===== src/rtl/kgp_risc_pkg.sv =====
// Shared KGP-RISC branch encodings: group codes, function codes, flag bit positions
// and the decoded branch kind used by the branch/PC unit.
package kgp_risc_pkg;

    localparam logic [1:0] BC_REG  = 2'b00;
    localparam logic [1:0] BC_UNC  = 2'b01;
    localparam logic [1:0] BC_BL   = 2'b10;
    localparam logic [1:0] BC_NONE = 2'b11;

    localparam logic [5:0] FN_BR   = 6'd0;
    localparam logic [5:0] FN_BLTZ = 6'd1;
    localparam logic [5:0] FN_BZ   = 6'd2;
    localparam logic [5:0] FN_BNZ  = 6'd3;
    localparam logic [5:0] FN_B    = 6'd0;
    localparam logic [5:0] FN_BCY  = 6'd1;
    localparam logic [5:0] FN_BNCY = 6'd2;

    localparam int unsigned FLAG_Z = 0;
    localparam int unsigned FLAG_N = 1;
    localparam int unsigned FLAG_C = 2;
    localparam int unsigned FLAG_W = 3;

    // Conditional branches resolve to BK_JUMP or BK_NONE during decode
    typedef enum logic [1:0] {
        BK_NONE = 2'd0,
        BK_JUMP = 2'd1,
        BK_BR   = 2'd2,
        BK_BL   = 2'd3
    } branch_kind_e;

endpackage


===== src/rtl/branch_pc_unit_if.sv =====
// Decode/ALU-side bus of the branch/PC unit: instruction and flag inputs,
// fetch address, link address, RAS status and taken-branch count outputs.
interface branch_pc_unit_if #(
    parameter int unsigned ADDR_W = 32,
    parameter int unsigned CNT_W  = 16
);
    logic              i_stall;
    logic              i_ins_valid;
    logic [1:0]        i_branch_control_signal;
    logic [5:0]        i_ins_func_code;
    logic [2:0]        i_alu_flag;
    logic              i_flag_we;
    logic [ADDR_W-1:0] i_dest_addr;
    logic [ADDR_W-1:0] i_reg1;
    logic [ADDR_W-1:0] o_pc_out;
    logic [ADDR_W-1:0] o_ref;
    logic              o_taken;
    logic [ADDR_W-1:0] o_ras_top;
    logic              o_ras_empty;
    logic              o_ras_full;
    logic              o_ras_hit;
    logic [CNT_W-1:0]  o_taken_count;

    modport master (
        output i_stall, i_ins_valid, i_branch_control_signal, i_ins_func_code,
               i_alu_flag, i_flag_we, i_dest_addr, i_reg1,
        input  o_pc_out, o_ref, o_taken, o_ras_top, o_ras_empty, o_ras_full,
               o_ras_hit, o_taken_count
    );

    modport slave (
        input  i_stall, i_ins_valid, i_branch_control_signal, i_ins_func_code,
               i_alu_flag, i_flag_we, i_dest_addr, i_reg1,
        output o_pc_out, o_ref, o_taken, o_ras_top, o_ras_empty, o_ras_full,
               o_ras_hit, o_taken_count
    );

endinterface


===== src/rtl/branch_ras.sv =====
// Return-address stack as a circular buffer: push on a full stack overwrites the
// oldest entry, pop on an empty stack is ignored, top reads 0 when empty.
module branch_ras #(
    parameter int unsigned ADDR_W    = 32,
    parameter int unsigned RAS_DEPTH = 4
) (
    input  logic              clk,
    input  logic              rst,
    input  logic              push,
    input  logic              pop,
    input  logic [ADDR_W-1:0] push_data,
    output logic [ADDR_W-1:0] top,
    output logic              empty,
    output logic              full
);
    localparam int unsigned PTR_W = $clog2(RAS_DEPTH);
    localparam int unsigned OCC_W = $clog2(RAS_DEPTH + 1);

    logic [ADDR_W-1:0] r_mem [RAS_DEPTH];
    logic [PTR_W-1:0]  r_ptr;
    logic [OCC_W-1:0]  r_occ;
    logic [PTR_W-1:0]  w_top_idx;

    // r_ptr is the next write slot; the newest entry sits just below it
    assign w_top_idx = r_ptr - PTR_W'(1);
    assign empty     = (r_occ == '0);
    assign full      = (r_occ == OCC_W'(RAS_DEPTH));
    assign top       = empty ? '0 : r_mem[w_top_idx];

    always_ff @(posedge clk or posedge rst) begin
        if (rst) begin
            r_ptr <= '0;
            r_occ <= '0;
        end else if (push) begin
            r_ptr <= r_ptr + PTR_W'(1);
            if (!full) r_occ <= r_occ + OCC_W'(1);
        end else if (pop && !empty) begin
            r_ptr <= w_top_idx;
            r_occ <= r_occ - OCC_W'(1);
        end
    end

    always_ff @(posedge clk) begin
        if (push) r_mem[r_ptr] <= push_data;
    end

endmodule


===== src/rtl/branch_pc_unit.sv =====
// KGP-RISC branch/PC unit: flag register, branch decode against registered flags,
// next-PC mux, PC register, return-address stack and saturating taken counter.
module branch_pc_unit
    import kgp_risc_pkg::*;
#(
    parameter int unsigned ADDR_W    = 32,
    parameter int unsigned RAS_DEPTH = 4,
    parameter int unsigned CNT_W     = 16
) (
    input  logic           clk,
    input  logic           rst,
    branch_pc_unit_if.slave io_bus
);
    logic [FLAG_W-1:0] r_flags;
    logic [ADDR_W-1:0] r_pc;
    logic [CNT_W-1:0]  r_cnt;
    branch_kind_e      w_kind;
    logic              w_taken;
    logic [ADDR_W-1:0] w_ref;
    logic [ADDR_W-1:0] w_next_pc;
    logic              w_push;
    logic              w_pop;
    logic [ADDR_W-1:0] w_ras_top;
    logic              w_ras_empty;
    logic              w_ras_full;

    // Branch decode; flags come from the register, never straight from the ALU
    always_comb begin
        w_kind = BK_NONE;
        if (io_bus.i_ins_valid) begin
            case (io_bus.i_branch_control_signal)
                BC_REG: begin
                    case (io_bus.i_ins_func_code)
                        FN_BR:   w_kind = BK_BR;
                        FN_BLTZ: w_kind = r_flags[FLAG_N] ? BK_JUMP : BK_NONE;
                        FN_BZ:   w_kind = r_flags[FLAG_Z] ? BK_JUMP : BK_NONE;
                        FN_BNZ:  w_kind = r_flags[FLAG_Z] ? BK_NONE : BK_JUMP;
                        default: w_kind = BK_NONE;
                    endcase
                end
                BC_UNC: begin
                    case (io_bus.i_ins_func_code)
                        FN_B:    w_kind = BK_JUMP;
                        FN_BCY:  w_kind = r_flags[FLAG_C] ? BK_JUMP : BK_NONE;
                        FN_BNCY: w_kind = r_flags[FLAG_C] ? BK_NONE : BK_JUMP;
                        default: w_kind = BK_NONE;
                    endcase
                end
                BC_BL:   w_kind = BK_BL;
                BC_NONE: w_kind = BK_NONE;
            endcase
        end
    end

    assign w_taken   = (w_kind != BK_NONE);
    assign w_ref     = r_pc + ADDR_W'(1);
    assign w_next_pc = (w_kind == BK_BR) ? io_bus.i_reg1 :
                       w_taken           ? io_bus.i_dest_addr : w_ref;
    assign w_push    = !io_bus.i_stall && (w_kind == BK_BL);
    assign w_pop     = !io_bus.i_stall && (w_kind == BK_BR);

    branch_ras #(
        .ADDR_W    (ADDR_W),
        .RAS_DEPTH (RAS_DEPTH)
    ) u_ras (
        .clk       (clk),
        .rst       (rst),
        .push      (w_push),
        .pop       (w_pop),
        .push_data (w_ref),
        .top       (w_ras_top),
        .empty     (w_ras_empty),
        .full      (w_ras_full)
    );

    always_ff @(posedge clk or posedge rst) begin
        if (rst) begin
            r_pc    <= '0;
            r_flags <= '0;
            r_cnt   <= '0;
        end else if (!io_bus.i_stall) begin
            r_pc <= w_next_pc;
            if (io_bus.i_flag_we) r_flags <= io_bus.i_alu_flag;
            if (w_taken && (r_cnt != '1)) r_cnt <= r_cnt + CNT_W'(1);
        end
    end

    assign io_bus.o_pc_out      = r_pc;
    assign io_bus.o_ref         = w_ref;
    assign io_bus.o_taken       = w_taken;
    assign io_bus.o_ras_top     = w_ras_top;
    assign io_bus.o_ras_empty   = w_ras_empty;
    assign io_bus.o_ras_full    = w_ras_full;
    assign io_bus.o_ras_hit     = (w_kind == BK_BR) && !w_ras_empty && (w_ras_top == io_bus.i_reg1);
    assign io_bus.o_taken_count = r_cnt;

endmodule


===== src/flat_wrapper.sv =====
// flat-port wrapper written by rule: the top's interface ports become plain ports
module branch_pc_unit_flat import kgp_risc_pkg::*;
#(
    parameter int unsigned ADDR_W    = 32,
    parameter int unsigned RAS_DEPTH = 4,
    parameter int unsigned CNT_W     = 16
)
  (clk, rst, io_bus_i_stall, io_bus_i_ins_valid, io_bus_i_branch_control_signal, io_bus_i_ins_func_code, io_bus_i_alu_flag, io_bus_i_flag_we, io_bus_i_dest_addr, io_bus_i_reg1, io_bus_o_pc_out, io_bus_o_ref, io_bus_o_taken, io_bus_o_ras_top, io_bus_o_ras_empty, io_bus_o_ras_full, io_bus_o_ras_hit, io_bus_o_taken_count);
  branch_pc_unit_if #(.ADDR_W(ADDR_W), .CNT_W(CNT_W)) io_bus_i ();
  input  logic clk;
  input  logic rst;
  input wire logic [$bits(io_bus_i.i_stall)-1:0] io_bus_i_stall;
  input wire logic [$bits(io_bus_i.i_ins_valid)-1:0] io_bus_i_ins_valid;
  input wire logic [$bits(io_bus_i.i_branch_control_signal)-1:0] io_bus_i_branch_control_signal;
  input wire logic [$bits(io_bus_i.i_ins_func_code)-1:0] io_bus_i_ins_func_code;
  input wire logic [$bits(io_bus_i.i_alu_flag)-1:0] io_bus_i_alu_flag;
  input wire logic [$bits(io_bus_i.i_flag_we)-1:0] io_bus_i_flag_we;
  input wire logic [$bits(io_bus_i.i_dest_addr)-1:0] io_bus_i_dest_addr;
  input wire logic [$bits(io_bus_i.i_reg1)-1:0] io_bus_i_reg1;
  output wire logic [$bits(io_bus_i.o_pc_out)-1:0] io_bus_o_pc_out;
  output wire logic [$bits(io_bus_i.o_ref)-1:0] io_bus_o_ref;
  output wire logic [$bits(io_bus_i.o_taken)-1:0] io_bus_o_taken;
  output wire logic [$bits(io_bus_i.o_ras_top)-1:0] io_bus_o_ras_top;
  output wire logic [$bits(io_bus_i.o_ras_empty)-1:0] io_bus_o_ras_empty;
  output wire logic [$bits(io_bus_i.o_ras_full)-1:0] io_bus_o_ras_full;
  output wire logic [$bits(io_bus_i.o_ras_hit)-1:0] io_bus_o_ras_hit;
  output wire logic [$bits(io_bus_i.o_taken_count)-1:0] io_bus_o_taken_count;
  assign io_bus_i.i_stall = io_bus_i_stall;
  assign io_bus_i.i_ins_valid = io_bus_i_ins_valid;
  assign io_bus_i.i_branch_control_signal = io_bus_i_branch_control_signal;
  assign io_bus_i.i_ins_func_code = io_bus_i_ins_func_code;
  assign io_bus_i.i_alu_flag = io_bus_i_alu_flag;
  assign io_bus_i.i_flag_we = io_bus_i_flag_we;
  assign io_bus_i.i_dest_addr = io_bus_i_dest_addr;
  assign io_bus_i.i_reg1 = io_bus_i_reg1;
  assign io_bus_o_pc_out = io_bus_i.o_pc_out;
  assign io_bus_o_ref = io_bus_i.o_ref;
  assign io_bus_o_taken = io_bus_i.o_taken;
  assign io_bus_o_ras_top = io_bus_i.o_ras_top;
  assign io_bus_o_ras_empty = io_bus_i.o_ras_empty;
  assign io_bus_o_ras_full = io_bus_i.o_ras_full;
  assign io_bus_o_ras_hit = io_bus_i.o_ras_hit;
  assign io_bus_o_taken_count = io_bus_i.o_taken_count;
  branch_pc_unit #(.ADDR_W(ADDR_W), .RAS_DEPTH(RAS_DEPTH), .CNT_W(CNT_W)) u_core (.clk(clk), .rst(rst), .io_bus(io_bus_i));
endmodule

===== config.mk =====
export PLATFORM = ihp-sg13g2
export DESIGN_NAME = branch_pc_unit_flat
export DESIGN_NICKNAME = d
export VERILOG_FILES = /design/src/rtl/kgp_risc_pkg.sv /design/src/rtl/branch_pc_unit_if.sv /design/src/rtl/branch_ras.sv /design/src/rtl/branch_pc_unit.sv /design/src/flat_wrapper.sv
export SDC_FILE = /design/constraint.sdc
export NUM_CORES = 1
export LEC_CHECK = 0
export BUFFER_PORTS_ARGS = -buffer_cell sg13g2_buf_2
export CELL_PAD_IN_SITES_DETAIL_PLACEMENT = 1
export CELL_PAD_IN_SITES_GLOBAL_PLACEMENT = 1
export CORE_AREA = 18 18 218 221
export CTS_CLUSTER_SIZE = 7
export DETAILED_ROUTE_END_ITERATION = 7
export DIE_AREA = 0 0 236 239
export HOLD_SLACK_MARGIN = 0.08
export PLACE_DENSITY = 0.87
export SETUP_SLACK_MARGIN = 0.2
export SKIP_CTS_REPAIR_TIMING = 1
export SYNTH_ARGS = -nofsm -noshare
export SYNTH_HDL_FRONTEND = slang
export SYNTH_HIERARCHICAL = 1
export SYNTH_SLANG_ARGS = --single-unit

===== constraint.sdc =====
create_clock -name clk -period 1.72 [get_ports clk]
set_input_delay 0.086 -clock clk [delete_from_list [all_inputs] [get_ports clk]]
set_output_delay 0.086 -clock clk [all_outputs]
set_load 0.05 [all_outputs]

==> results of run 1 <==
-- sequential cells by signal (all words and copies together), names as in the netlist --
| name | flops |
|---|---|
| u_core/io_bus.o_taken_count | 16 |
| u_core/u_ras/r_mem | 128 |
| u_core/r_flags | 3 |
| u_core/io_bus.o_pc_out | 32 |
| u_core/u_ras/r_occ | 3 |
| u_core/u_ras/r_ptr | 2 |
-- layout by cell type, fill, tap and decap left out, types with 5 or more instances in the layout --
cell,netlist,final
xor2_1,15,15
nand3_1,62,62
or2_1,5,5
mux2_1,139,139
and3_1,6,5
nor4_2,4,10
a21oi_1,17,11
a21o_1,9,9
nor2_1,24,14
dfrbpq_1,184,163
buf_2,24,207
buf_16,1,40
nand4_1,25,25
mux4_1,32,32
nor2b_1,6,5
inv_1,35,42
buf_8,8,92
nand2_1,31,27
and2_1,42,25
a22oi_1,22,22
o21ai_1,28,28
nor3_2,3,8
nor3_1,24,19
nand3b_1,5,5
xnor2_1,60,60
nand2b_1,8,6
and2_2,0,17
a21oi_2,3,9
and4_1,8,8
buf_4,9,28
nor4_1,11,5
a221oi_1,9,9
buf_1,33,202
tiehi,1,128
nor2_2,1,11
dfrbpq_2,0,21
dlygate4sd3_1,0,52
-- cells by family after synthesis --
| family | after synthesis |
|---|---|
| buf+inv | 111 |
| other cells | 1 |
| compound gates | 89 |
| xor+xnor | 75 |
| flops | 184 |
| simple gates | 272 |
| mux | 171 |
-- stage by stage --
| stage | hold slack (ns) | setup TNS (ns) |
|---|---|---|
| finish | 0.0709 | -17.23 |
| global route | 0.0731 | -25.82 |
| CTS | -0.117 | -7.47 |
| detailed placement | 0.282 | -0.385 |
| global placement | 0.276 | -0.263 |
| floorplan | 0.213 | -2.80 |
-- routing by layer --
layer	part of all wire (%)	vias up
Metal5	0.36	-
Metal4	11	20
Metal2	49	5709
Metal3	39	913
Metal1	-	4650
-- critical path: stages, from the launching register on --
cell      delay (ns)
dfrbpq_2        0.22
buf_16          0.10
buf_8           0.08
mux4_1          0.23
and2_2          0.11
xnor2_1         0.17
nand4_1         0.23
nor4_2          0.17
nand3_1         0.16
nor4_2          0.23
buf_8           0.15
-- report_power, final --
part / internal [mW] / switching [mW]
Sequential: 6.46 / 0.373
Combinational: 1.88 / 2.24
Clock: 2.81 / 1.62
-- worst max path at each step --
stage	startpoint	endpoint	slack, ns	depth (start not counted)
floorplan	u_core/u_ras/r_ptr[0]	io_bus_o_ras_hit	-0.13	10
global placement	u_core/u_ras/r_ptr[0]	io_bus_o_ras_hit	-0.15	10
detailed placement	u_core/u_ras/r_ptr[0]	io_bus_o_ras_hit	-0.16	10
CTS	u_core/u_ras/r_ptr[0]	io_bus_o_ras_hit	-0.64	10
global route	u_core/u_ras/r_ptr[0]	io_bus_o_ras_hit	-0.69	10
finish	u_core/u_ras/r_ptr[0]	io_bus_o_ras_hit	-0.60	10
-- final cells by class --
cell class              count  area share, %
inverters                  36          0.740
repair buffers            568           25.7
tie cells                 128           3.38
flip-flops and latches    184           33.0
clock inverters             8          0.159
clock buffers              53           5.59
multi-input cells         607           31.5
==> results.txt, run 1 <==
Hold-critical path depth -> 4
Metal4 usage -> 1.10%
Mapped cell area -> 18,400 um2
CTS sink cnt -> 184
Largest net degree at the start of global routing -> 17
WL Metal2 -> 36.3 mm
Sequential area share after synthesis -> 48.9%
Final period utilization -> 135%
Flop2flop setup slack -> -0.19 ns
Tmin final -> 2.32 ns
Ant. Diodes -> 0
Worst hold path endpoint -> u_core/io_bus.o_pc_out[31]
Compound-Gate Fraction of Synth Area -> 5.15%
Area share of the largest cell type after synthesis -> 48.9%
Data required, critical path -> 1.63 ns
Worst hold start -> io_bus_i_reg1[31]
Fillers -> 2,359
Die Wd -> 236 um
Kind of critical path -> flop to output port
Mux cell area share after synthesis -> 20.3%
Worst Hold Class -> input pin to flop
Yosys reg bits -> 184
Clock buffer count from CTS -> 49
Clock root buffer -> buf_8
Via count -> 11,300
Final core utilization -> 68.6%
Worst R2R Start -> u_core/io_bus.o_pc_out[15]
Most frequent cell after synthesis -> dfrbpq_1
Final setup margin -> -0.601 ns
Xor/xnor share of the synthesized area -> 5.90%
TritonCTS clock tree -> done
Pre-CTS WS -> -0.161 ns
Gr ovfl total -> 0
Cell area after layout -> 27,400 um2
Final WL -> 74.1 mm
Worst VDD drop -> 9180 uV
IO Pins -> 196
Share of cells above drive strength 1 -> 28.8%
DR iter-0 viols -> 1,356
Max Fclk -> 0.431 GHz
GRT busiest layer -> Metal2
Clk slew on worst S/H paths -> 0.03 ns
RSZ-0062 raised after global routing -> yes
Gpl congestion -> 0.559
Synth warn -> 5
Clock skew -> 0.00943 ns
Post-DP HPWL -> 42.1 mm
Result of the run -> finished, violations left
Max-Cap Viols -> 0
H-tree levels -> 5
Nets -> 1,654
Top_reg_cell synth -> dfrbpq_1
Max-slew violations -> 0
Die area -> 56,400 um2
Area of the multi-input gates -> 8640 um2
Worst Path Arrival -> 2.23 ns
Setup-failing EPs final -> 156
Register Area -> 9050 um2
Reg2Reg Capture Point -> u_core/u_ras/r_mem[1][26]
GR Layer Usage Metal2 -> 33.0%
Post-synth cell types -> 38
Metal4 WL -> 8.46 mm
Core Rows -> 53
GR Layer Usage Metal3 -> 19.4%
Final non-filler cell total -> 1,584
Post-Place Cells -> 1,312
Layout area overhead -> 48.8%
Pwr Total -> 15.4 mW
Nature of the critical path startpoint -> flop
Total GRT Usage -> 13.0%
Measured slew at the worst slew-check pin -> 0.385 ns
Die Ht -> 239 um
Core region area -> 40,000 um2
Avg WL per Cell -> 46.8 um
Max-fanout violation count -> 1
Worst-path fanout max -> 6
Post-synthesis cell count -> 903
IO Port Bufs -> 195
Top cells by count, synth -> 184 x dfrbpq_1, 139 x mux2_1, 62 x nand3_1, 60 x xnor2_1, 42 x and2_1
Failing checks -> max-fanout violations, negative setup slack
DRC viols -> 0
Placed Area -> 22,100 um2
Vias in the first global route -> 9,525
WL Metal3 -> 29.1 mm
Reg2reg path depth -> 9
Leakage -> 842 nW
Deepest clock path buffer count -> 3
Initial antenna violation count -> 0
Clk Latency, worst-skew pair -> 0.39 ns
Largest family of logic cells by synthesized area -> multiplexers
First-pass GRT wire length -> 82.1 mm
Slew headroom -> 84.6%
Initial core utilization -> 46.1%
Area leader, netlist -> dfrbpq_1
PwrDens -> 561 nW/um2
Post-Syn Area per Cell -> 20.4 um2
Area contributors post-synth -> dfrbpq_1 49%, mux2_1 14%, mux4_1 6.6%, xnor2_1 4.7%, nand3_1 3.0%
Final hold violations -> 0
Post-route ant nets -> 0
Critical path capture point type -> output port
Via-per-instance ratio -> 7.13
DRT Pass-1 Iters -> 6
Post-synthesis simple-gate area fraction -> 14.2%
Tap Count -> 0
No activity file was read; power rests on OpenSTA's default activity.
==> run 2: changes to the inputs <==
--- a/config.mk
+++ b/config.mk
@@ -12,11 +12,14 @@
 export CTS_CLUSTER_SIZE = 7
 export DETAILED_ROUTE_END_ITERATION = 7
 export DIE_AREA = 0 0 236 239
+export GPL_ROUTABILITY_DRIVEN = 0
 export HOLD_SLACK_MARGIN = 0.08
 export PLACE_DENSITY = 0.87
+export RECOVER_POWER = 25
 export SETUP_SLACK_MARGIN = 0.2
 export SKIP_CTS_REPAIR_TIMING = 1
 export SYNTH_ARGS = -nofsm -noshare
 export SYNTH_HDL_FRONTEND = slang
 export SYNTH_HIERARCHICAL = 1
 export SYNTH_SLANG_ARGS = --single-unit
+export TNS_END_PERCENT = 30
==> run 2 against run 1 <==
  * The flow still finishes with violations (max-fanout violations, negative setup slack)
  * Worst hold slack gained 0.039 ns
  * Flip-flop and latch count is the same
  * Cell count up 0.82%
  * Sequential share of layout area down 0.54 points
  * Power grew 0.17%
  * Critical path depth stayed put
  * Clock power about the same
  * Die area is the same
  * First-iteration DRC count down 5.2%
  * Non-clock buffer count grew 15
  * Core utilization is 1.2 points higher
  * Register-to-register slack is essentially flat
  * Critical endpoint unchanged
==> results.txt, run 2 (synthesized netlist as in run 1, its figures left out) <==
Largest reg by FF count -> u_core/u_ras/r_mem
Failing checks -> max-fanout violations, negative setup slack
Final setup margin -> -0.639 ns (-0.0379 ns)
Vias in the first global route -> 9,361 (-1.7%)
Tap Count -> 0 (unchanged)
Die area -> 56,400 um2 (unchanged)
Clock power frac -> 28.6% (-0.2 points)
Clock buffer count from CTS -> 49 (unchanged)
Final period utilization -> 137% (+2.2 points)
Total GRT Usage -> 12.6% (-0.47 points)
Largest register FFs -> 128 (unchanged)
Commonest cells after routing, fill and taps aside -> 230 x buf_1, 171 x buf_2, 162 x dfrbpq_1
Final hold violations -> 0 (unchanged)
Kind of critical path -> flop to output port
Final non-filler cell total -> 1,597 (+0.82%)
Clk slew on worst S/H paths -> 0.04 ns (about the same)
Nature of the critical path startpoint -> flop
Gate power share -> 27.0% (+0.2 points)
Worst-path fanout max -> 6 (unchanged)
Post-Place Cells -> 1,311 (-0.076%)
First-pass GRT wire length -> 78.9 mm (-3.9%)
Initial antenna violation count -> 0 (unchanged)
Via count -> 11,400 (+0.68%)
IO Port Bufs -> 195 (unchanged)
Pint -> 11.2 mW (about the same)
DRC viols -> 0 (unchanged)
Tmin final -> 2.36 ns (+0.0379 ns)
Critical path capture point type -> output port
Setup crit start -> u_core/u_ras/r_occ[0]
Net Switching -> 4.26 mW (+0.50%)
Post-DP HPWL -> 42.0 mm (-0.32%)
DR iter-0 viols -> 1,286 (-5.2%)
Result of the run -> finished, violations left
TNS Setup -> -15.81 ns (+1.42 ns)
Layout area overhead -> 51.3%
Max Fclk -> 0.424 GHz (-1.6%)
Die Wd -> 236 um (unchanged)
Leakage -> 828 nW (-1.7%)
Gr ovfl total -> 0 (unchanged)
CTS sink cnt -> 184 (unchanged)
Clk Latency, worst-skew pair -> 0.40 ns (about the same)
Via-per-instance ratio -> 7.12 (-0.14%)
Initial core utilization -> 46.1% (unchanged)
Post-route ant nets -> 0 (unchanged)
Most common cell after layout, fill and taps aside -> buf_1
Clock root buffer -> buf_8
Max-slew violations -> 0 (unchanged)
RSZ-0062 raised after global routing -> yes
Avg WL per Cell -> 46.9 um (+0.26%)
Worst hold start -> io_bus_i_reg1[30]
TritonCTS clock tree -> done
Sw frac -> 27.6% (+0.091 points)
Clock skew -> 0.0186 ns (+0.00916 ns)
Worst Hold Class -> input pin to flop
Setup-failing EPs final -> 157 (+0.64%)
Core region area -> 40,000 um2 (unchanged)
Core Rows -> 53 (unchanged)
Deepest clock path buffer count -> 3 (unchanged)
PwrDens -> 552 nW/um2 (-1.5%)
Final WL -> 74.9 mm (+1.1%)
IO Pins -> 196 (unchanged)
Largest net degree at the start of global routing -> 17 (unchanged)
Reg power frac -> 44.4% (about the same)
DRT Pass-1 Iters -> 5 (-1)
Worst Path Arrival -> 2.27 ns (+0.04 ns)
Slew headroom -> 84.6% (about the same)
Worst VDD drop -> 7910 uV (-14%)
Max-fanout violation count -> 1 (unchanged)
Data required, critical path -> 1.63 ns (about the same)
Worst R2R Start -> u_core/io_bus.o_pc_out[10]
Share of cells above drive strength 1 -> 27.1% (-1.7 points)
Final core utilization -> 69.8% (+1.2 points)
Ant. Diodes -> 0 (unchanged)
Measured slew at the worst slew-check pin -> 0.385 ns (-0.000443 ns)
H-tree levels -> 5 (unchanged)
Max-Cap Viols -> 0 (unchanged)
Die Ht -> 239 um (unchanged)
Nets -> 1,669 (+0.91%)
==> run 2: changes by cell type in the layout (fill, tap and decap cells not counted), sizes merged <==
cell	change
buf	+8
dlygate4sd3	+5
==> run 2: final cells by class <==
| cell class | count | area, um2 |
|---|---|---|
| repair buffers | 583 | 7550 |
| tie cells | 128 | 929 |
| clock inverters | 8 | 43.5 |
| clock buffers | 51 | 1520 |
| multi-input cells | 607 | 8610 |
| fillers | 2344 | 12100 |
| flip-flops and latches | 184 | 9050 |
| inverters | 36 | 207 |
==> run 2: final timing paths <==
path | slack (ns) | endpoint | cells past startpoint
min in group asynchronous | 0.49 | u_core/u_ras/r_occ[0] | 3
hold reg to reg | 0.29 | u_core/io_bus.o_taken_count[11] | 1
max in group asynchronous | 0.56 | u_core/io_bus.o_taken_count[11] | 5
hold / removal | 0.11 | u_core/io_bus.o_pc_out[30] | 4
setup / recovery | -0.64 | io_bus_o_ras_hit | 10
setup reg to reg | -0.20 | u_core/u_ras/r_mem[2][30] | 11
==> run 2: worst max-delay path, stage by stage (launching register included) <==
cell and delay, ns:
dfrbpq_1 0.21, or3_1 0.14, buf_4 0.16, buf_4 0.13
and2_1 0.12, xnor2_1 0.21, nand4_1 0.16, nor3_1 0.17
nand3_1 0.15, nor4_2 0.27, buf_8 0.16
==> run 2: metal layers <==
layer   part of all wire [%]  track usage, %  routed length (um)
Metal2                    50            32.3               37300
Metal3                    38            17.9               28800
Metal4                    12            1.53                8670
Metal5                  0.13               0                  94
==> run 2: power groups by stage <==
| stage | logic, mW | clock network [mW] | registers (mW) |
|---|---|---|---|
| floorplan | 1.87 | 0 | 7.10 |
| global placement | 3.05 | 0 | 6.81 |
| detailed placement | 3.11 | 0 | 6.83 |
| CTS | 3.15 | 4.23 | 6.79 |
| global route | 4.32 | 4.56 | 6.88 |
| finish | 4.16 | 4.40 | 6.85 |
==> run 2: through the flow <==
stage / setup WS [ns] / hold WS [ns] / total power [mW] / instance area [um2]
final: -0.639 / 0.110 / 15.4 / 27900
after global routing: -0.672 / 0.0892 / 15.8 / 27900
after CTS: -0.502 / -0.142 / 14.2 / 23700
after detailed placement: -0.0780 / 0.287 / 9.94 / 22100
after global placement: -0.0329 / 0.278 / 9.85 / 22100
after floorplan: -0.129 / 0.210 / 8.97 / 19500
==> run 3: changes to the inputs <==
--- a/config.mk
+++ b/config.mk
@@ -8,18 +8,17 @@
 export BUFFER_PORTS_ARGS = -buffer_cell sg13g2_buf_2
 export CELL_PAD_IN_SITES_DETAIL_PLACEMENT = 1
 export CELL_PAD_IN_SITES_GLOBAL_PLACEMENT = 1
-export CORE_AREA = 18 18 218 221
+export CORE_AREA = 18 18 226 229
 export CTS_CLUSTER_SIZE = 7
 export DETAILED_ROUTE_END_ITERATION = 7
-export DIE_AREA = 0 0 236 239
+export DIE_AREA = 0 0 244 247
 export GPL_ROUTABILITY_DRIVEN = 0
 export HOLD_SLACK_MARGIN = 0.08
-export PLACE_DENSITY = 0.87
+export PLACE_DENSITY = 0.86
 export RECOVER_POWER = 25
 export SETUP_SLACK_MARGIN = 0.2
 export SKIP_CTS_REPAIR_TIMING = 1
 export SYNTH_ARGS = -nofsm -noshare
 export SYNTH_HDL_FRONTEND = slang
-export SYNTH_HIERARCHICAL = 1
 export SYNTH_SLANG_ARGS = --single-unit
 export TNS_END_PERCENT = 30
==> run 3 against run 2 <==
  * The flow still finishes with violations (max-fanout violations, negative setup slack)
  * Routed wire length grew 15%
  * First-iteration DRC count grew 43%
  * Fmax shrank 1.9%
  * Worst setup slack lost 0.045 ns
  * Cell count grew 17%
  * Register-to-register slack lost 0.10 ns
  * Clock skew shrank 0.0049 ns
  * Critical path depth grew 2
  * Synthesized cell count grew 31%
  * Flip-flop and latch count is the same
  * Critical path type unchanged
  * Largest cell class is now multi-input combinational cells
==> results.txt, run 3 <==
Result of the run -> finished, violations left
Failing checks -> max-fanout violations, negative setup slack
Final setup margin -> -0.683 ns (-0.0448 ns)
Kind of critical path -> flop to output port
Nature of the critical path startpoint -> flop
Cell area after layout -> 29,100 um2 (+4.1%)
Slew headroom -> 81.7% (-3.0 points)
Metal4 usage -> 1.80% (+0.26 points)
Via count -> 13,600 (+20%)
Clock skew -> 0.0137 ns (-0.00486 ns)
Total GRT Usage -> 13.6% (+1.1 points)
Max Fclk -> 0.416 GHz (-1.9%)
Final WL -> 85.8 mm (+15%)
Gate power share -> 35.5% (+8.5 points)
Die area -> 60,300 um2 (+6.9%)
Tap Count -> 0 (unchanged)
Most common cell after layout, fill and taps aside -> buf_1
Final hold violations -> 0 (unchanged)
GR Layer Usage Metal2 -> 35.7% (+3.4 points)
Final period utilization -> 140% (+2.6 points)
Area contributors post-synth -> dfrbpq_1 47%, o21ai_1 7.9%, nand2_1 5.1%, mux4_1 4.4%, xnor2_1 3.9%
CTS sink cnt -> 184 (unchanged)
Leakage -> 904 nW (+9.3%)
Worst-path fanout max -> 7 (+1)
Sw frac -> 33.1% (+5.4 points)
Layout area overhead -> 52.0%
Gr ovfl total -> 0 (unchanged)
Pint -> 12.8 mW (+15%)
Deepest clock path buffer count -> 3 (unchanged)
Vias in the first global route -> 11,200 (+20%)
Pre-CTS WS -> -0.145 ns (-0.0672 ns)
H-tree levels -> 5 (unchanged)
Post-Place Cells -> 1,644 (+25%)
Critical path's most frequent cell -> buf_8
TritonCTS clock tree -> done
Post-DP HPWL -> 48.2 mm (+15%)
Final non-filler cell total -> 1,876 (+17%)
Worst VDD drop -> 16,000 uV (+100%)
Area share of the largest cell type after synthesis -> 47.2% (-1.7 points)
Tmin final -> 2.40 ns (+0.0448 ns)
Core region area -> 43,100 um2 (+7.8%)
Setup-failing EPs final -> 156 (-0.64%)
Post-synth cell types -> 37 (-2.6%)
Avg WL per Cell -> 45.7 um (-2.4%)
Via-per-instance ratio -> 7.27 (+2.1%)
Die Ht -> 247 um (+3.3%)
Top cells by count, synth -> 184 x dfrbpq_1, 167 x o21ai_1, 133 x nand2_1, 92 x nor2_1, 86 x inv_1
IO Port Bufs -> 195 (unchanged)
Clk slew on worst S/H paths -> 0.04 ns (about the same)
Post-synthesis cell count -> 1,187 (+31%)
Crit path max-delay family -> simple AND/OR/NAND/NOR gates
Die Wd -> 244 um (+3.4%)
Initial core utilization -> 44.3% (-1.8 points)
Clock root buffer -> buf_8
Largest net degree at the start of global routing -> 17 (unchanged)
Worst Path Arrival -> 2.32 ns (+0.05 ns)
Post-route ant nets -> 0 (unchanged)
IO Pins -> 196 (unchanged)
Fillers -> 2,737 (+17%)
Post-Syn Area per Cell -> 16.1 um2 (-21%)
Initial antenna violation count -> 0 (unchanged)
Clock power frac -> 23.6% (-5.0 points)
Sequential area share after synthesis -> 47.2% (-1.7 points)
Worst Hold Class -> input pin to flop
DR iter-0 viols -> 1,842 (+43%)
Largest reg by FF count -> u_core.u_ras.r_mem
Crit-path max cell delay -> 0.27 ns (about the same)
Yosys reg bits -> 184 (unchanged)
Core Rows -> 55 (+3.8%)
Data required, critical path -> 1.63 ns (about the same)
Mapped cell area -> 19,100 um2 (+3.6%)
GRT busiest layer -> Metal2
Clk Latency, worst-skew pair -> 0.39 ns (about the same)
Top_reg_cell synth -> dfrbpq_1
Reg power frac -> 40.9% (-3.5 points)
Most frequent cell after synthesis -> dfrbpq_1
Largest register FFs -> 128 (unchanged)
Placed Area -> 23,000 um2 (+4.0%)
Max-slew violations -> 0 (unchanged)
GR Layer Usage Metal3 -> 18.7% (+0.84 points)
First-pass GRT wire length -> 91.3 mm (+16%)
Nets -> 1,947 (+17%)
Ant. Diodes -> 0 (unchanged)
Net Switching -> 6.32 mW (+48%)
Pwr Total -> 19.1 mW (+24%)
Max-fanout violation count -> 1 (unchanged)
Synth warn -> 1 (-4)
Clock buffer count from CTS -> 49 (unchanged)
DRT Pass-1 Iters -> 5 (unchanged)
PwrDens -> 658 nW/um2 (+19%)
Area leader, netlist -> dfrbpq_1
DRC viols -> 0 (unchanged)
Slowest library cell on the worst path -> nor4_2
Critical path cell sequence -> buf_8, buf_16, buf_2, buf_1, and2_1, a21oi_1, a22oi_1, nand3_1, a221oi_1, nand4_1, nor4_2, buf_8
Worst path bufs/invs -> 5 (+2)
RSZ-0062 raised after global routing -> yes
TNS Setup -> -20.15 ns (-4.34 ns)
Share of cells above drive strength 1 -> 27.8% (+0.72 points)
Critical path capture point type -> output port
Commonest cells after routing, fill and taps aside -> 222 x buf_1, 190 x buf_2, 169 x dfrbpq_1
Max-Cap Viols -> 0 (unchanged)
Measured slew at the worst slew-check pin -> 0.460 ns (+0.0749 ns)
## run 3: through the flow
| stage | hold slack, ns | utilization [%] |
|---|---|---|
| 6_report | 0.0801 | 67.4 |
| 3_3_place_gp | 0.259 | 53.4 |
| 3_5_place_dp | 0.276 | 53.4 |
| 5_1_grt | 0.0627 | 67.4 |
| 2_1_floorplan | 0.190 | - |
| 4_1_cts | -0.135 | 57.1 |
## run 3: cell type report
class,instances,area (um2),share of cell area [%]
repair buffers,595,7850,27.0
flip-flops and latches,184,9040,31.1
clock inverters,8,43.5,0.150
multi-input cells,822,9080,31.2
inverters,87,586,2.02
clock buffers,52,1530,5.25
tie cells,128,929,3.20
## run 3: kinds of logic after synthesis
family	after synthesis	synth area share (%)
other cells	1	0.0380
compound gates	308	15.8
xor+xnor	62	4.71
buf+inv	180	7.36
mux	44	6.48
simple gates	408	18.5
flops	184	47.2
## run 3: worst min-delay path, stage by stage
cell and delay (ns):
buf_2 0.09, a22oi_1 0.17, o21ai_1 0.08
## run 3: layer usage
metal   wire [um]  share of wire (%)
Metal3      30600                 36
Metal2      41500                 48
Metal5        217               0.25
Metal4      13500                 16
## run 3: power groups by stage
| stage | sequential [mW] | clock [mW] | combinational, mW |
|---|---|---|---|
| detailed placement | 7.72 | 0 | 5.29 |
| finish | 7.82 | 4.50 | 6.79 |
| global placement | 7.68 | 0 | 5.14 |
| global route | 7.88 | 4.64 | 7.08 |
| CTS | 7.69 | 4.29 | 5.44 |
| floorplan | 7.87 | 0 | 3.14 |
## run 3: final timing paths
kind / from / endpoint / slack (ns) / depth (start not counted)
worst max-delay path: u_core.u_ras.r_ptr[1] / io_bus_o_ras_hit / -0.68 / 12
worst min-delay path: io_bus_i_reg1[31] / u_core.io_bus.o_pc_out[31] / 0.08 / 3
worst max register to register: u_core.r_flags[2] / u_core.u_ras.r_mem[2][23] / -0.30 / 14
worst min register to register: u_core.u_ras.r_mem[1][20] / u_core.u_ras.r_mem[1][20] / 0.29 / 2
max in group asynchronous: rst / u_core.io_bus.o_pc_out[25] / 0.63 / 5
min in group asynchronous: rst / u_core.io_bus.o_pc_out[13] / 0.45 / 3
